[src/rtl/counter.sv]
// Synchronous up/down binary counter with parallel load and count enable.
// Priority on every rising edge: reset, then load, then enabled count, then hold.
module counter #(
    parameter int WIDTH = 4
) (
    input  logic             clk,
    input  logic             reset,
    input  logic             load,
    input  logic [WIDTH-1:0] load_in,
    input  logic             enable,
    input  logic             up,
    output logic [WIDTH-1:0] count_out
);

    logic [WIDTH-1:0] r_count;

    // Modulo-2^WIDTH arithmetic: the increment and decrement wrap naturally.
    always_ff @(posedge clk) begin
        if (reset) begin
            r_count <= '0;
        end else if (load) begin
            r_count <= load_in;
        end else if (enable) begin
            if (up) begin
                r_count <= r_count + WIDTH'(1);
            end else begin
                r_count <= r_count - WIDTH'(1);
            end
        end
    end

    assign count_out = r_count;

endmodule

[config.mk]
export PLATFORM = ihp-sg13g2
export DESIGN_NAME = counter
export DESIGN_NICKNAME = d
export VERILOG_FILES = /design/src/rtl/counter.sv
export SDC_FILE = /design/constraint.sdc
export NUM_CORES = 1
export LEC_CHECK = 0
export BUFFER_PORTS_ARGS = -buffer_cell sg13g2_buf_2
export CORE_AREA = 20 20 83 86
export DETAILED_ROUTE_END_ITERATION = 6
export DIE_AREA = 0 0 103 106
export GPL_ROUTABILITY_DRIVEN = 0
export SYNTH_ARGS = -nofsm -noshare
export SYNTH_HDL_FRONTEND = slang
export SYNTH_SLANG_ARGS = --single-unit
[constraint.sdc]
create_clock -name clk -period 1.4 [get_ports clk]
set_input_delay 0.42 -clock clk [delete_from_list [all_inputs] [get_ports clk]]
set_output_delay 0.42 -clock clk [all_outputs]
set_load 0.1 [all_outputs]
# Word-level counts from Yosys, hierarchy flattened
# Index checks and enable logic that the tools add are counted.
[classes] addsub=2 n_mul=0 n_div=0 magnitude_cmp=0 n_eq_ne=0 n_shift=0 mux=3 bitwise_logic=0 reduce_logical=1
[op_table] op="$mux W4" n=3
[op_table] op="$add A4 B1 Y4 const B" n=1
[op_table] op="$sub A4 B1 Y4 const B" n=1
[op_table] op="$reduce_bool A2 Y1" n=1
[totals] register_bits=4 latchBits=0 ram_bits=0 mem_bits_ro=0 inputBits=9 word_cells=7 mem_count=0

# Longest topological paths before layout
# Gate-level depths: netlist of run 1.
[depth] word_depth=4 ltp_mapped=4 mapped_depth_nobuf=4

# Least setup slack after synthesis of run 1
# OpenSTA, ideal clock, no wires.
[synth_path] path_type="flip-flop to flip-flop" from="register r_count[0] (netlist: count_out[0])" to="register r_count[1] (netlist: count_out[1])" setup_ps=123 arrival_time_ps=972 required_ps=1277 path_slack_ps=305 path_stages_with_launch=5 n_path_buf=0 path_cell_list="dfrbpq_1 xnor2_1 and3_1 o21ai_1 a21oi_1"
[synth_via] elab_chain_cells=4
[synth_rtl] item="from (decl)" line_no="15" text="logic [WIDTH-1:0] r_count;"
[synth_rtl] item="from (signal assigned)" line_no="22" text="r_count <= load_in;"
[synth_rtl] item="from (signal assigned)" line_no="25" text="r_count <= r_count + WIDTH'(1);"
[synth_rtl] item="from (signal assigned)" line_no="27" text="r_count <= r_count - WIDTH'(1);"
[synth_rtl] item="$sub A4 B1 Y4 / $add A4 B1 Y4 (equally long branches)" line_no="27, 25"
[synth_rtl] item="$mux W4 (*)" line_no="24" text="if (up) begin"
[synth_rtl] item="$mux W4 (*)" line_no="23" text="end else if (enable) begin"
[synth_rtl] item="$mux W4 (*)" line_no="21" text="end else if (load) begin"
# Mark *: on every way between the ends. The rest lies on a longest branch, timed or not. The select of a mux whose other input is x is not followed.
# A chain may end at the register's enable or synchronous reset.

# Final worst setup path of run 1
[layout_path] from="register r_count[0] (netlist: count_out[0])" to="output port count_out[0]"
[layout_lines] item="to (decl)" line_no="12" text="output logic [WIDTH-1:0] count_out"
# No word-level cell between the ends.

==> run metrics, run 1 <==
Finish-stage setup viols=0; post_cts resized=0; r2r setup slk=0.55 ns; Mean Syn Cell Area=13.46 um^2; DRC=0; CTS sink count=4; post-DP HPWL=1.050 mm; first-pass GRT wire length=2.016 mm; Mapped Area=511.7 um^2; crit-path cells=buf_2; setup TNS=0 ns; post-CTS setup buffers=0; GRT Resource Usage Total=0.01898; ANT cells=0; startpoint types=flip-flop; measured slew at the worst slew-check pin=0.2165 ns; routed len/inst=22.91 um; Die X-Extent=103 um; number of H-tree levels=1; type of the most critical hold path=reg2reg; CTS Buf Count=3; # Taps=0; leak pwr=194.5 nW; Largest register FFs=4; FMAX=928.2 MHz; Final Instance Area=669.5 um^2; Synth Instances=38; hold worst-path end=count_out[3]; total die area=10920 um^2; Seq/Total Area, Yosys=0.3830; Peak supply drop=2.243 mV; cell at the slowest stage of the critical path=dfrbpq_1; # rows=16; CTS root buf=buf_2; share of layout cells above drive strength 1=0.2679; most frequent cells in the layout=buf_2 (15), o21ai_1 (5), a21oi_1 (5), nand2_1 (5); ANT nets after route=0; Setup Skew=0.0001733 ns; core region area=3774 um^2; via count=306; Setup CP Type=reg2out; CP top delay family=flip-flops; Fillers=282; max-fanout violation count=0; Worst-Skew Late Latency=0.14 ns; Initial DRC Count=55; first-pass detailed-route iteration total=4; outcome=finished, final reports clean; Max-cap violations=0; Reg2Reg Depth=4; largest net degree at the start of global routing=8; critical path's largest stage delay=0.26 ns; CP Capture Type=primary output; Distinct cells, synth=15; Remaining Overflow, GRT=0; slew margin rel.=0.9136; Critical Path RT=0.98 ns; initial antenna violation count=0; Worst R2R End=count_out[1]; Post-Place Cell Area=642.3 um^2; area grow syn2layout=30.85%; unrepaired setup endpoints after global routing=no; Max clock buf depth=2; height of the die=106 um; cts hold-fix bufs=0; Buf/Inv on CP=1; total detailed-routing wirelength=1.283 mm; Clk pin slew, worst setup/hold paths=0.03 ns; vias in the first global route=307; minimum clock period=1.077 ns; commonest non-fill, non-tap cell in the layout=buf_2; hold path depth=3; initial core utilization=0.1356; CTS tree=built; CP Max Fanout=7; final layout net count=67; RR Startpoint=count_out[0]; Slew Limit Fails=0; Final Hold Viols=0; fin crit share=0.7695; FF+latch count, synth=4; vias per inst=5.464; min-delay src=count_out[3]; power per cell area=475.6 nW/um^2; Worst Path Arrival=0.66 ns; PortBufs=12; Ys Warns=1; I/O Pins=13
[where the power goes]
part | internal (W) | switching, W
Clock | 0.0000418 | 0.0000299
Combinational | 0.0000223 | 0.0000519
Sequential | 0.000165 | 0.00000758
[kinds of logic after synthesis]
family          synth area share
flops                     0.3830
simple gates              0.2873
xor+xnor                 0.08511
buf+inv                  0.03192
other cells              0.01419
compound gates            0.1985
[Yosys cell counts]
| cell type | number | area, um^2 |
|---|---|---|
| xnor2_1 | 1 | 14.52 |
| a21oi_1 | 5 | 45.36 |
| nand2_1 | 5 | 36.29 |
| nor4_1 | 2 | 21.77 |
| nand2b_1 | 1 | 9.072 |
| and3_1 | 2 | 25.40 |
| nor3_1 | 3 | 27.22 |
| nand3_1 | 2 | 18.14 |
| dfrbpq_1 | 4 | 196.0 |
| o21ai_1 | 5 | 45.36 |
| inv_1 | 3 | 16.33 |
| a22oi_1 | 1 | 10.85 |
| xor2_1 | 2 | 29.03 |
| and2_1 | 1 | 9.072 |
| tiehi | 1 | 7.258 |
[per-layer routing]
metal | vias up | part of all wire | wire (um) | track usage
Metal4 | 0 | 0.0094 | 12 | 0
Metal3 | 4 | 0.55 | 705 | 0.03357
Metal5 | - | 0 | 0 | 0
Metal2 | 133 | 0.44 | 565 | 0.04368
Metal1 | 169 | - | - | -
[stage by stage]
step	hold WS [ns]	setup WS, ns	utilization	std cells	power, W
4_1_cts	0.4194	0.3131	0.1774	56	0.0003201
5_1_grt	0.4397	0.2861	0.1774	56	0.0003337
2_1_floorplan	0.4727	0.3050	-	41	0.0002232
6_report	0.4088	0.3227	0.1774	56	0.0003184
3_3_place_gp	0.3904	0.3525	0.1702	53	0.0002463
3_5_place_dp	0.4070	0.3385	0.1702	53	0.0002479
[cell type report]
cell class | count | area (um^2) | share of cell area
sequential | 4 | 196.0 | 0.2927
inverter | 3 | 16.33 | 0.02439
multi-input combinational | 30 | 292.1 | 0.4363
timing repair buffer | 12 | 108.9 | 0.1626
tie | 4 | 29.03 | 0.04336
clock buffer | 3 | 27.22 | 0.04065
[how the worst max path moves through the flow]
stage | to | from | cells past startpoint | slack [ns]
after floorplan | count_out[1] | count_out[0] | 4 | 0.31
after global placement | count_out[1] | up | 5 | 0.35
after detailed placement | count_out[1] | up | 5 | 0.34
after CTS | count_out[0] | count_out[0] | 1 | 0.31
after global routing | count_out[0] | count_out[0] | 1 | 0.29
final | count_out[0] | count_out[0] | 1 | 0.32
No activity file was read; power rests on OpenSTA's default activity.
==> run 2, diff against run 1 <==
ABC_AREA = 1   (was not set)
clock period = 0.9 ns   (was 1.4 ns; I/O delays follow)
==> run 2 against run 1 <==
Net effect: clock skew hardly changed; global-route usage decreased by 0.14 points; first-iteration DRC count is 49% lower; clock power rose by 57%; critical path depth is the same; hold slack worse by 0.14 ns; sequential power grew 56%; count of clock-buffer cells in the layout unchanged; non-clock buffer count grew 1; routed wire length down 8.3%; cell count is 1.8% lower; largest cell class unchanged; largest power group unchanged; highest routed layer unchanged.
==> run metrics, run 2 <==
type of the most critical hold path=in2reg (was reg2reg); CP top delay family=buffers and inverters (was flip-flops); CTS Buf Count=3 (unchanged); routed len/inst=21.38 um (was 22.91 um); vias in the first global route=274 (was 307); power per cell area=749.3 nW/um^2 (was 475.6 nW/um^2); r2r setup slk=0.16 ns (was 0.55 ns); Remaining Overflow, GRT=0 (unchanged); crit-path cells=buf_2 (unchanged); share of layout cells above drive strength 1=0.4364 (was 0.2679); I/O Pins=13 (unchanged); Critical Path RT=0.63 ns (was 0.98 ns); Clk pin slew, worst setup/hold paths=0.03 ns (about the same); setup TNS=0 ns (unchanged); DRC=0 (unchanged); via count=260 (was 306); total detailed-routing wirelength=1.176 mm (was 1.283 mm); Main synth FF type=dfrbpq_1 (unchanged); Psw=0.0001396 W (was 0.00008943 W); most frequent cells after synthesis=nand2_1 (5), a21oi_1 (4), a22oi_1 (4), dfrbpq_1 (4), nand2b_1 (3) (was a21oi_1 (5), nand2_1 (5), o21ai_1 (5), dfrbpq_1 (4)); first-pass detailed-route iteration total=4 (unchanged); min-delay src=reset (was count_out[3]); Reg2Reg Depth=7 (was 4); Metal2 usage in global routing=0.05471 (was 0.04368); leak pwr=194.4 nW (was 194.5 nW); Switching Share=0.2767 (was 0.2809); Worst Slack Setup Final=0.06409 ns (was 0.3227 ns); CTS tree=built (unchanged); ANT nets after route=0 (unchanged); CTS sink count=4 (unchanged); GRT Resource Usage Total=0.01753 (was 0.01898); post_cts resized=0 (unchanged); Mean Syn Cell Area=13.91 um^2 (was 13.46 um^2); count leader, synth=nand2_1; PortBufs=12 (unchanged); CTS root buf=buf_2 (unchanged); commonest non-fill, non-tap cell in the layout=buf_2 (unchanged); CP Max Fanout=4 (was 7); Setup CP Type=reg2out (unchanged); post-DP HPWL=1.037 mm (was 1.050 mm); height of the die=106 um (unchanged); synth top area cells=dfrbpq_1 (39%), a22oi_1 (8.7%), a21oi_1 (7.2%) (was dfrbpq_1 (38%), a21oi_1 (8.9%), o21ai_1 (8.9%)); vias per inst=4.727 (was 5.464); Peak supply drop=2.856 mV (was 2.243 mV); FF+latch count, synth=4 (unchanged); core region area=3774 um^2 (unchanged); pre-CTS setup slack=-0.01260 ns (was 0.3385 ns); measured slew at the worst slew-check pin=0.2183 ns (was 0.2165 ns); FMAX=1196 MHz; max-fanout violation count=0 (unchanged); critical path's largest stage delay=0.22 ns (was 0.26 ns); hold worst-path end=count_out[3] (unchanged); cts hold-fix bufs=0 (unchanged); outcome=finished, final reports clean (unchanged); Die X-Extent=103 um (unchanged); Synth area leader=dfrbpq_1 (unchanged); power share of the combinational group=0.244 (was 0.233); Mapped Area=500.8 um^2 (was 511.7 um^2); Seq/Total Area, Yosys=0.3914 (was 0.3830); cell at the slowest stage of the critical path=buf_2 (was dfrbpq_1); post-CTS setup buffers=0 (unchanged); WL Metal4=18 um (was 12 um); total die area=10920 um^2 (unchanged); ANT cells=0 (unchanged); Global Route Metal3 Usage=0.02074 (was 0.03357); slew margin rel.=0.9129 (was 0.9136); first-pass GRT wire length=1.807 mm (was 2.016 mm); hold path depth=2 (was 3); number of H-tree levels=1 (unchanged); final layout net count=66 (was 67); Max clock buf depth=2 (unchanged); WL Metal3=308 um (was 705 um); Finish-stage setup viols=0 (unchanged); Max-cap violations=0 (unchanged); Clk pwr share=0.224 (was 0.226); power share of the sequential group=0.531 (was 0.541); critical path launch point=count_out[0] (unchanged); largest net degree at the start of global routing=7 (was 8); fin crit share=0.9288; # Taps=0 (unchanged); Buf/Inv on CP=1 (unchanged); Worst R2R End=count_out[3] (was count_out[1]); Metal4 Track Usage GR=0 (unchanged); initial core utilization=0.1327 (was 0.1356); unrepaired setup endpoints after global routing=no (unchanged); initial antenna violation count=0 (unchanged); Setup Skew=0.0001590 ns (was 0.0001733 ns); RR Startpoint=count_out[1] (was count_out[0]); Metal2 WL=849 um (was 565 um); Synth Instances=36 (was 38); Internal Pwr Total=0.0003647 W (was 0.0002288 W); Worst-Skew Late Latency=0.14 ns (about the same); Ys Warns=1 (unchanged); Yosys top cell area share=0.3914 (was 0.3830); startpoint types=flip-flop (unchanged); Distinct cells, synth=17 (was 15); CP Capture Type=primary output (unchanged); area grow syn2layout=34.42% (was 30.85%); minimum clock period=0.8359 ns; most frequent cells in the layout=buf_2 (15), nand2_1 (5) (was buf_2 (15), o21ai_1 (5), a21oi_1 (5), nand2_1 (5)); Largest register FFs=4 (unchanged); Final Hold Viols=0 (unchanged); critical path depth=1 (unchanged); Worst Path Arrival=0.57 ns (was 0.66 ns); Initial DRC Count=28 (was 55); # rows=16 (unchanged); GR peak layer=Metal2 (unchanged); Slew Limit Fails=0 (unchanged)
## run 2: worst max path at each step
stage / endpoint / slack, ns
finish: count_out[0] / 0.06
global route: count_out[0] / 0.02
CTS: count_out[0] / 0.05
detailed placement: count_out[3] / -0.01
global placement: count_out[3] / 0.007
floorplan: count_out[1] / 0.04
## run 2: logic make-up after synthesis
logic type	after synthesis	share of synthesized area
simple gates	15	0.2609
compound gates	11	0.2317
flops	4	0.3914
buf+inv	3	0.04349
xor+xnor	2	0.05799
other cells	1	0.01450
## run 2: area by class of cell
class                           count  area (um^2)
Fill cell                         285         3101
Multi-Input combinational cell     28        275.8
Sequential cell                     4        203.2
Timing Repair Buffer               13        116.1
Tie cell                            4        29.03
Clock buffer                        3        27.22
Inverter                            3        21.77
## run 2: power by group through the flow
stage | Clock [W] | Sequential (W) | Combinational, W
4_1_cts | 0.000118 | 0.000268 | 0.000125
6_report | 0.000113 | 0.000268 | 0.000123
5_1_grt | 0.000129 | 0.000269 | 0.000134
3_5_place_dp | 0 | 0.000270 | 0.000124
2_1_floorplan | 0 | 0.000314 | 0.0000454
3_3_place_gp | 0 | 0.000270 | 0.000122
## run 2: through the flow
stage / instance area [um^2] / total power [W] / hold slack (ns) / util / std cells
floorplan: 529.8 / 0.0003589 / 0.3227 / - / 39
global placement: 645.9 / 0.0003927 / 0.3583 / 0.1712 / 52
detailed placement: 645.9 / 0.0003947 / 0.3510 / 0.1712 / 52
CTS: 673.1 / 0.0005103 / 0.2635 / 0.1784 / 55
global route: 673.1 / 0.0005318 / 0.2726 / 0.1784 / 55
finish: 673.1 / 0.0005044 / 0.2656 / 0.1784 / 55
## run 2: per-layer routing
metal   part of all wire  vias up
Metal3              0.26        3
Metal5                 0        -
Metal4             0.015        0
Metal1                 -      159
Metal2              0.72       98
==> run 3, diff against run 2 <==
ABC_AREA = not set   (was 1)
==> run 3 against run 2 <==
Net effect: routed wire length grew 1.9%; register-to-register slack got worse by 0.05 ns; sequential share of layout area shrank 0.79 points; power is 1.1% lower; cell count grew 5.5%; sequential power up 1%; core utilization is 0.48 points higher; critical endpoint unchanged.
==> run metrics, run 3 (synthesis results as in run 1) <==
outcome=finished, final reports clean (unchanged); pre-CTS setup slack=0.005069 ns (was -0.01260 ns); Worst-Skew Late Latency=0.13 ns (was 0.14 ns); area grow syn2layout=35.11% (was 34.42%); DRC=0 (unchanged); Die X-Extent=103 um (unchanged); first-pass detailed-route iteration total=4 (unchanged); non-filler cells in the finished layout=58 (was 55); CP top delay family=buffers and inverters (unchanged); post_cts resized=0 (unchanged); Initial DRC Count=17 (was 28); routed len/inst=20.66 um (was 21.38 um); type of the most critical hold path=in2reg (unchanged); Max clock buf depth=2 (unchanged); number of H-tree levels=1 (unchanged); CTS tree=built (unchanged); Post-Place Cell Area=664.1 um^2 (was 645.9 um^2); uppermost layer routed=Metal3 (was Metal4); post-CTS setup buffers=0 (unchanged); Peak supply drop=3.341 mV (was 2.856 mV); vias in the first global route=319 (was 274); Max-cap violations=0 (unchanged); commonest non-fill, non-tap cell in the layout=buf_2 (unchanged); via count=303 (was 260); Worst Slack Setup Final=0.03182 ns (was 0.06409 ns); initial core utilization=0.1356 (was 0.1327); Remaining Overflow, GRT=0 (unchanged); largest net degree at the start of global routing=8 (was 7); Finish-stage setup viols=0 (unchanged); # Taps=0 (unchanged); power per cell area=721.6 nW/um^2 (was 749.3 nW/um^2); cts hold-fix bufs=0 (unchanged); measured slew at the worst slew-check pin=0.2158 ns (was 0.2183 ns); crit-path cells=buf_2 (unchanged); unrepaired setup endpoints after global routing=no (unchanged); Setup Skew=0.0007559 ns (was 0.0001590 ns); fin crit share=0.9646 (was 0.9288); leak pwr=192.6 nW (was 194.4 nW); startpoint types=flip-flop (unchanged); most frequent cells in the layout=buf_2 (15), o21ai_1 (5), a21oi_1 (5), nand2_1 (5) (was buf_2 (15), nand2_1 (5)); vias per inst=5.224 (was 4.727); CTS Buf Count=3 (unchanged); total detailed-routing wirelength=1.198 mm (was 1.176 mm); Clk pin slew, worst setup/hold paths=0.03 ns (about the same); height of the die=106 um (unchanged); first-pass GRT wire length=1.807 mm (unchanged); Slew Limit Fails=0 (unchanged); Final Instance Area=691.3 um^2 (was 673.1 um^2); final layout net count=69 (was 66); Final Hold Viols=0 (unchanged); Buf/Inv on CP=1 (unchanged); Worst Path Arrival=0.60 ns (was 0.57 ns); PortBufs=12 (unchanged); max-fanout violation count=0 (unchanged); CTS sink count=4 (unchanged); cell at the slowest stage of the critical path=buf_2 (unchanged); slew margin rel.=0.9139 (was 0.9129); Metal2 WL=462 um (was 849 um); minimum clock period=0.8682 ns (was 0.8359 ns); Largest register FFs=4 (unchanged); I/O Pins=13 (unchanged); core region area=3774 um^2 (unchanged); setup TNS=0 ns (unchanged); FMAX=1152 MHz (was 1196 MHz); # rows=16 (unchanged); Setup CP Type=reg2out (unchanged); critical path's largest stage delay=0.24 ns (was 0.22 ns); WL Metal4=0 um (was 18 um); initial antenna violation count=0 (unchanged); CTS root buf=buf_2 (unchanged); Critical Path RT=0.63 ns (about the same); Inst Count DP=55 (was 52); Final Core Density=0.1832 (was 0.1784); ANT cells=0 (unchanged); GRT Resource Usage Total=0.01657 (was 0.01753); WL Metal3=735 um (was 308 um); CP Capture Type=primary output (unchanged); share of layout cells above drive strength 1=0.3276 (was 0.4364); CP Max Fanout=7 (was 4); total die area=10920 um^2 (unchanged); ANT nets after route=0 (unchanged); post-DP HPWL=1.022 mm (was 1.037 mm)
==> run 3: changes by cell type in the layout (fill, tap and decap cells not counted), sizes merged <==
| cell | previous run | this run |
|---|---|---|
| a21o | 1 | 0 |
| a22oi | 4 | 1 |
| and2 | 0 | 1 |
| and3 | 0 | 2 |
| buf | 16 | 17 |
| nand2 | 7 | 5 |
| nand2b | 3 | 1 |
| nor2 | 2 | 0 |
| nor2b | 1 | 0 |
| nor3 | 0 | 3 |
| nor4 | 0 | 2 |
| o21ai | 1 | 5 |
| xnor2 | 0 | 1 |
==> run 3: through the flow <==
step | hold WS (ns) | total power [W]
after CTS | 0.2861 | 0.0005036
after global placement | 0.3711 | 0.0003906
after detailed placement | 0.3751 | 0.0003921
after floorplan | 0.3227 | 0.0003516
after global routing | 0.2946 | 0.0005177
final | 0.2875 | 0.0004988
==> run 3: per-layer routing <==
| layer | global-route usage | vias up |
|---|---|---|
| Metal1 | - | 173 |
| Metal2 | 0.02943 | 130 |
| Metal3 | 0.03555 | 0 |
| Metal4 | 0 | 0 |
| Metal5 | 0 | - |
==> run 3: final timing paths <==
kind                                    from  cells after the start  slack, ns      endpoint
worst max-delay path            count_out[0]                      1       0.03  count_out[0]
worst min-delay path                   reset                      2       0.29  count_out[1]
worst min register to register  count_out[3]                      3       0.39  count_out[3]
worst max register to register  count_out[0]                      4       0.11  count_out[3]
==> run 3: area by class of cell <==
| type | count | area [um^2] |
|---|---|---|
| clock buffer | 3 | 27.22 |
| sequential | 4 | 203.2 |
| fill | 288 | 3083 |
| tie | 4 | 29.03 |
| timing repair buffer | 14 | 123.4 |
| inverter | 3 | 16.33 |
| multi-input combinational | 30 | 292.1 |
==> run 3: power breakdown <==
group          internal, W  switching [W]
Clock            0.0000650      0.0000442
Combinational    0.0000370      0.0000801
Sequential        0.000260      0.0000119
Total             0.000362       0.000136
